[config.mk]
export PLATFORM = asap7
export DESIGN_NAME = neuron_layer_sched
export DESIGN_NICKNAME = d
export VERILOG_FILES = /design/src/rtl/neuron_layer_sched.sv
export SDC_FILE = /design/constraint.sdc
export NUM_CORES = 1
export LEC_CHECK = 0
export ABC_AREA = 1
export BUFFER_PORTS_ARGS = -buffer_cell BUFx2_ASAP7_75t_R
export CAP_MARGIN = 20
export CORE_MARGIN = 1.2
export CORE_UTILIZATION = 40
export CORNER = BC
export DETAILED_ROUTE_END_ITERATION = 10
export PLACE_DENSITY_LB_ADDON = 0.25
export SYNTH_ARGS = -nofsm -noshare
export SYNTH_HDL_FRONTEND = slang
export SYNTH_SLANG_ARGS = --single-unit
[constraint.sdc]
# times in ps, capacitances in fF
create_clock -name clk -period 1995 [get_ports clk]
set_clock_uncertainty 5 [all_clocks]
set_input_delay 199.5 -clock clk [delete_from_list [all_inputs] [get_ports clk]]
set_output_delay 199.5 -clock clk [all_outputs]
set_load 2 [all_outputs]
[src/rtl/neuron_layer_sched.sv]
// Shares one combinational neuron MAC across n_neurons leaky integrate-and-fire neurons.
// Latency: a frame accepted at edge 0 raises out_valid at edge 2*n_neurons+1, two cycles per neuron.
// Backpressure: in_ready only in IDLE; out_valid/out_spikes are held until out_ready.
module neuron_layer_sched #(
  parameter int n_size    = 8,
  parameter int b_size    = 8,
  parameter int n_neurons = 4,
  parameter int o_size    = 2*n_size + b_size/2,
  localparam int aw       = (n_neurons > 1) ? $clog2(n_neurons) : 1,
  localparam int dw       = b_size*n_size
) (
  input  logic                 clk,
  input  logic                 rst_n,
  input  logic                 in_valid,
  output logic                 in_ready,
  input  logic [dw-1:0]        in_data,
  output logic                 w_rd_en,
  output logic [aw-1:0]        w_addr,
  input  logic [dw-1:0]        w_rd_data,
  output logic [dw-1:0]        mac_data_in,
  output logic [dw-1:0]        mac_weights,
  input  logic [o_size-1:0]    mac_result,
  input  logic [o_size-1:0]    threshold,
  input  logic [3:0]           leak_sh,
  output logic                 out_valid,
  input  logic                 out_ready,
  output logic [n_neurons-1:0] out_spikes,
  output logic                 busy
);

  typedef enum logic [1:0] {IDLE, FETCH, MAC, DONE} state_t;

  state_t                state, state_nxt;
  logic [dw-1:0]         data_q;
  logic [o_size-1:0]     thr_q;
  logic [3:0]            leak_q;
  logic [aw-1:0]         k_q;
  logic [n_neurons-1:0]  spike_q;
  logic                  out_valid_q;
  logic [o_size-1:0]     v_mem [n_neurons];

  logic                  last_k;
  logic                  accept;
  logic [o_size-1:0]     v_cur;
  logic [o_size-1:0]     leak_amt;
  logic [o_size:0]       v_sum;
  logic [o_size-1:0]     v_sat;
  logic                  fire;

  assign last_k = (k_q == aw'(n_neurons - 1));
  assign accept = (state == IDLE) && in_valid;

  always_comb begin
    state_nxt = state;
    case (state)
      IDLE:    if (in_valid) state_nxt = FETCH;
      FETCH:   state_nxt = MAC;
      MAC:     state_nxt = last_k ? DONE : FETCH;
      DONE:    if (out_valid_q && out_ready) state_nxt = IDLE;
      default: state_nxt = IDLE;
    endcase
  end

  assign in_ready    = (state == IDLE);
  assign busy        = (state != IDLE);
  assign w_rd_en     = (state == FETCH);
  assign w_addr      = (state == FETCH) ? k_q : '0;
  assign mac_data_in = (state == MAC) ? data_q : '0;
  assign mac_weights = (state == MAC) ? w_rd_data : '0;
  assign out_valid   = out_valid_q;
  assign out_spikes  = out_valid_q ? spike_q : '0;

  // The subtraction cannot underflow since leak <= v; only the add can overflow.
  assign v_cur    = v_mem[k_q];
  assign leak_amt = (leak_q == 4'd0) ? '0 : (v_cur >> leak_q);
  assign v_sum    = {1'b0, v_cur} - {1'b0, leak_amt} + {1'b0, mac_result};
  assign v_sat    = v_sum[o_size] ? {o_size{1'b1}} : v_sum[o_size-1:0];
  assign fire     = (v_sat >= thr_q);

  always_ff @(posedge clk or negedge rst_n) begin
    if (!rst_n) begin
      state       <= IDLE;
      data_q      <= '0;
      thr_q       <= '0;
      leak_q      <= '0;
      k_q         <= '0;
      spike_q     <= '0;
      out_valid_q <= 1'b0;
      for (int i = 0; i < n_neurons; i++) v_mem[i] <= '0;
    end else begin
      state <= state_nxt;
      if (accept) begin
        data_q  <= in_data;
        thr_q   <= threshold;
        leak_q  <= leak_sh;
        k_q     <= '0;
        spike_q <= '0;
      end
      if (state == MAC) begin
        v_mem[k_q] <= fire ? '0 : v_sat;
        if (fire) spike_q[k_q] <= 1'b1;
        if (!last_k) k_q <= k_q + 1'b1;
      end
      // out_valid rises one cycle into DONE and drops after the handshake
      if (state == DONE) out_valid_q <= !(out_valid_q && out_ready);
    end
  end

endmodule

==> results.json, run 1 <==
{
  "grt_remaining_overflow": 0,
  "die_h_um": 25.1,
  "hold_path.class": "flip-flop to flip-flop",
  "vias": 16100,
  "avgSynthCellArea_um2": 0.127,
  "synthXorXnorAreaFrac": 0.0241,
  "async_flop_share": 1.00,
  "finalNetCount": 2232,
  "die_area_um2": 630,
  "timing_hold_violations_final": 0,
  "synth_compound_area_frac": 0.234,
  "slowest_delay_ps": 102,
  "syn-cell-area_um2": 206,
  "fillers": 2664,
  "yosys-top-cells-count": "AND3x1 (220), INVx1 (202), DFFASRHQNx1 (177), AOI21x1 (170), AO21x1 (141)",
  "cp.arrival_ps": 1026,
  "cts_made_buffers": 17,
  "maxSlewHeadroom": -0.0484,
  "io_pins": 314,
  "drt-pass1-iter-count": 4,
  "wirelength_m2_mm": 2.03,
  "min_period_over_period": 0.496,
  "run_status": "finished with violations",
  "io_buffers": 313,
  "drt_wl_total_mm": 5.57,
  "drc": 0,
  "clock_latency_ps": 61,
  "post_cts.repair.setup_buffers": 0,
  "drive_above_1_share": 0.292,
  "tns_ps": 0,
  "synth.most_common_cell": "AND3x1",
  "cp_common_cell": "AO21x1",
  "grt_use_total": 0.105,
  "synth_area_leaders": "DFFASRHQNx1 (33%), AOI21x1 (9.6%), AND3x1 (9.3%)",
  "path_class": "flip-flop to flip-flop",
  "synth_warnings": 1,
  "m4_length_um": 793,
  "grt_first_pass_wirelength_mm": 8.44,
  "synth-simple-area-share": 0.299,
  "via_per_inst": 7.25,
  "n_antenna_cell": 0,
  "rsz0062_at_grt": "no",
  "area_growth_pct": 16.2,
  "setup_viol": 0,
  "cts.sinks": 177,
  "gp_congestion": 0.618,
  "yosysUniqueCellTypes": 38,
  "seq_area_frac_synth": 0.325,
  "crit_required_ps": 2032,
  "cts.repair.resized": 0,
  "first_iter_violations": 403,
  "cp_max_fo": 35,
  "dr_wl_m3_mm": 2.51,
  "yosysTopAreaCell": "DFFASRHQNx1",
  "drv_slew": 29,
  "dp_hpwl_mm": 4.29,
  "cts_tree": "built",
  "cts.hold.buffers_added": 0,
  "endpoint_kind": "flip-flop",
  "worstSetupStartpointType": "flip-flop",
  "ctsLongestPathBuffers": 2,
  "grt_pass1_vias": 14800,
  "multiInputGateArea_um2": 119,
  "ys_ff_latch": 177,
  "grt_max_degree": 132,
  "ys.flop_type": "DFFASRHQNx1",
  "synth_fa_ha_area_frac": 0.0220,
  "cts_root_buf": "BUFx8",
  "rows": 83,
  "maxCapViolCount": 0,
  "violations": "slew limit",
  "die_w_um": 25.1,
  "slowest_stage": "INVx1",
  "routedWlPerCell_um": 2.52,
  "netlist_instances": 1625,
  "max_clock_freq_mhz": 1010,
  "regArea_um2": 67.1,
  "fin_crit_ps": 989,
  "h-tree-depth": 4,
  "tightest_slew_ps": 335,
  "synth_top_area_frac": 0.325,
  "clkTransAtPathRegs_ps": 11,
  "core_area_um2": 507,
  "final_antenna_net_count": 0,
  "start_util": 0.407,
  "synth_comb_area_leader": "simple AND/OR/NAND/NOR gates"
}
registers in the layout (all words and copies together) (netlist names):
name and count:
out_valid 1, leak_q 4, data_q 64, k_q 2, v_mem 80, state 2, spike_q 4, thr_q 20
routing by layer:
layer,GRT usage,vias to the layer above,part of all wire
M1,-,5899,-
M2,0.238,8827,0.36
M3,0.193,1108,0.45
M4,0.0537,210,0.14
M5,0.0328,4,0.043
M6,0.00146,2,0.0014
M7,0,-,0
kinds of logic after synthesis:
group | count (synthesis)
flops | 177
other cells | 1
fa+ha+maj | 24
compound gates | 445
xor+xnor | 31
buf+inv | 326
simple gates | 621
cells in the final DEF (no fill, tap or decap), types with 2 or more instances in the layout:
cell type / n
OA211x2: 4
BUFx3: 14
OR2x2: 5
AO21x1: 141
AOI21x1: 170
AND2x2: 102
OAI21x1: 75
BUFx16f: 16
TIEHIx1: 177
OAI22x1: 2
DFFASRHQNx1: 177
NAND3x1: 18
BUFx2: 315
INVx4: 2
NOR2x1: 128
XNOR2x2: 9
NAND2x2: 24
NAND3x2: 20
XOR2x2: 22
MAJx2: 5
INVx2: 12
AND3x1: 220
AO221x1: 6
NAND2x1: 95
INVx5: 3
AOI221x1: 2
NOR3x1: 6
INVx1: 201
AOI22x1: 10
OA21x2: 33
BUFx8: 3
INVx3: 4
FAx1: 19
cell type report:
| class | count | area share |
|---|---|---|
| Multi-Input combinational cell | 1121 | 0.498 |
| Sequential cell | 177 | 0.280 |
| Timing Repair Buffer | 328 | 0.101 |
| Inverter | 215 | 0.0405 |
| Tie cell | 177 | 0.0323 |
| Clock buffer | 22 | 0.0245 |
| Tap cell | 166 | 0.0202 |
| Clock inverter | 8 | 0.00292 |
stage by stage:
step	cell area [um2]	hold WS, ps	std cells	worst slack [ps]	util
after global placement	233	42.3	2184	1032	0.459
final	239	43.1	2214	1006	0.472
after global routing	239	44.4	2214	980	0.472
after detailed placement	233	42.7	2184	1024	0.459
after CTS	239	43.2	2214	1021	0.472
after floorplan	214	40.8	1801	1278	-
worst max-delay path, delay by kind of cell (launching register included):
family	cells	cell delay, ps
AOI/OAI and AO/OA	17	362
buffers and inverters	7	301
adders and majority gates	2	112
and+or+nand+nor	7	111
DFF	1	39
final timing paths:
path	slack [ps]	end	cells past startpoint	from
setup / recovery	1006	spike_q[2]	33	k_q[1]
hold / removal	43	data_q[5]	2	data_q[5]
setup reg to reg	1006	spike_q[2]	33	k_q[1]
hold reg to reg	43	data_q[5]	2	data_q[5]
max in group asynchronous	1679	data_q[35]	2	rst_n
min in group asynchronous	146	thr_q[19]	1	rst_n
Power of run 1 is not shown: default switching activity piles up to over one toggle a cycle in this logic, so the estimate is an artifact.
==> run 2, diff against run 1 <==
==> constraint.sdc (replaced) <==
# times in ps, capacitances in fF
create_clock -name clk -period 970 [get_ports clk]
set_clock_uncertainty 5 [all_clocks]
set_input_delay 97 -clock clk [delete_from_list [all_inputs] [get_ports clk]]
set_output_delay 97 -clock clk [all_outputs]
set_load 2 [all_outputs]
==> results.json, run 2 (synthesis gave the netlist of run 1 again) <==
{
  "top_register": "v_mem",
  "fin_util": 0.476,
  "worstSetupStartpointType": "flip-flop",
  "die_w_um": 25.1,
  "r2r-end": "v_mem[0]",
  "clock_latency_ps": 61,
  "drt-pass1-iter-count": 4,
  "worstRegToRegCells": 35,
  "drv_slew": 50,
  "whs_ps": 37.4,
  "gp_congestion": 0.623,
  "die_area_um2": 630,
  "area_growth_pct": 17.0,
  "cp.arrival_ps": 881,
  "cts_tree": "built",
  "max_clock_freq_mhz": 1190,
  "reg2reg_slack_ps": 127,
  "cts_made_buffers": 17,
  "io_buffers": 313,
  "die_h_um": 25.1,
  "fillers": 2673,
  "slowest_delay_ps": 71,
  "n_antenna_cell": 0,
  "drt_wl_total_mm": 5.58,
  "violations": "slew limit",
  "post_cts.repair.setup_buffers": 0,
  "drive_above_1_share": 0.297,
  "cts.repair.resized": 0,
  "rows": 83,
  "rr_startpoint": "k_q[0]",
  "routedWlPerCell_um": 2.51,
  "io_pins": 314,
  "path_class": "flip-flop to flip-flop",
  "ctsLongestPathBuffers": 2,
  "crit_required_ps": 1008,
  "h-tree-depth": 4,
  "maxSlewHeadroom": -0.0910,
  "multiInputGateArea_um2": 119,
  "core_area_um2": 507,
  "tns_ps": 0,
  "layout_commonest_cell": "BUFx2",
  "run_status": "finished with violations",
  "most-common-layout-cells": "BUFx2 (316), AND3x1 (220), INVx1 (201)",
  "first_iter_violations": 345,
  "m4_length_um": 775,
  "regArea_um2": 67.1,
  "tightest_slew_ps": 349,
  "cts.hold.buffers_added": 0,
  "slowest_stage": "FAx1",
  "grt_max_degree": 133,
  "fin_crit_ps": 843,
  "wirelength_m2_mm": 2.05,
  "start_util": 0.407,
  "min_period_over_period": 0.869,
  "cts_root_buf": "BUFx8",
  "grt_remaining_overflow": 0,
  "largest_reg_flops": 80,
  "drc": 0,
  "dr_wl_m3_mm": 2.54,
  "grt_first_pass_wirelength_mm": 8.43,
  "reg.largest.list": "v_mem: 80 flops, data_q: 64 flops, thr_q: 20 flops",
  "finalNetCount": 2244,
  "setup_viol": 0,
  "grt_use_total": 0.105,
  "endpoint_kind": "flip-flop",
  "hold_path.class": "primary input to asynchronous set/reset pin",
  "final_antenna_net_count": 0,
  "timing_hold_violations_final": 0,
  "cp_max_fo": 51,
  "dp_hpwl_mm": 4.31,
  "grt_pass1_vias": 14800,
  "via_per_inst": 7.22,
  "vias": 16100,
  "cts.sinks": 177,
  "maxCapViolCount": 0,
  "clkTransAtPathRegs_ps": 12,
  "rsz0062_at_grt": "no"
}
## run 2: changes by cell type in the layout (fill, tap and decap cells not counted), moves of 2 or more
cell	change
BUFx3	+8
BUFx6f	+4
INVx5	-2
INVx4	+2
## run 2: metal layers
| layer | global-route usage | part of all wire | vias to the layer above |
|---|---|---|---|
| M3 | 0.194 | 0.45 | 1072 |
| M5 | 0.0301 | 0.039 | 2 |
| M1 | - | - | 5923 |
| M6 | 0 | 0 | 0 |
| M2 | 0.237 | 0.37 | 8883 |
| M7 | 0 | 0 | - |
| M4 | 0.0541 | 0.14 | 206 |
## run 2: metrics by stage
stage,area [um2],cells,setup WS (ps)
2_1_floorplan,214,1801,253
3_3_place_gp,234,2195,154
3_5_place_dp,234,2196,145
4_1_cts,241,2228,134
5_1_grt,241,2228,101
6_report,241,2228,127
## run 2: final cells by class
type,count,area share
inverter,215,0.0403
clock buffer,25,0.0264
clock inverter,7,0.00248
timing repair buffer,340,0.106
multi-input combinational,1121,0.495
tap,166,0.0201
sequential,177,0.278
tie,177,0.0321
## run 2: worst max-delay path: cells and delay by family, from the launching register on
family / cells / cell delay, ps
AO/OA/AOI/OAI: 14 / 276
AND/OR/NAND/NOR: 13 / 203
buffers and inverters: 6 / 150
adder cells (fa/ha/maj): 1 / 71
flip-flops: 1 / 60
XOR/XNOR: 1 / 27
## run 2: worst max-delay path by stage
stage / from / end
floorplan: k_q[0] / v_mem[76]
global placement: k_q[0] / v_mem[3]
detailed placement: k_q[0] / v_mem[39]
CTS: k_q[0] / v_mem[59]
global route: k_q[0] / v_mem[39]
finish: k_q[0] / v_mem[0]
Power of run 2 is left out for the same reason.
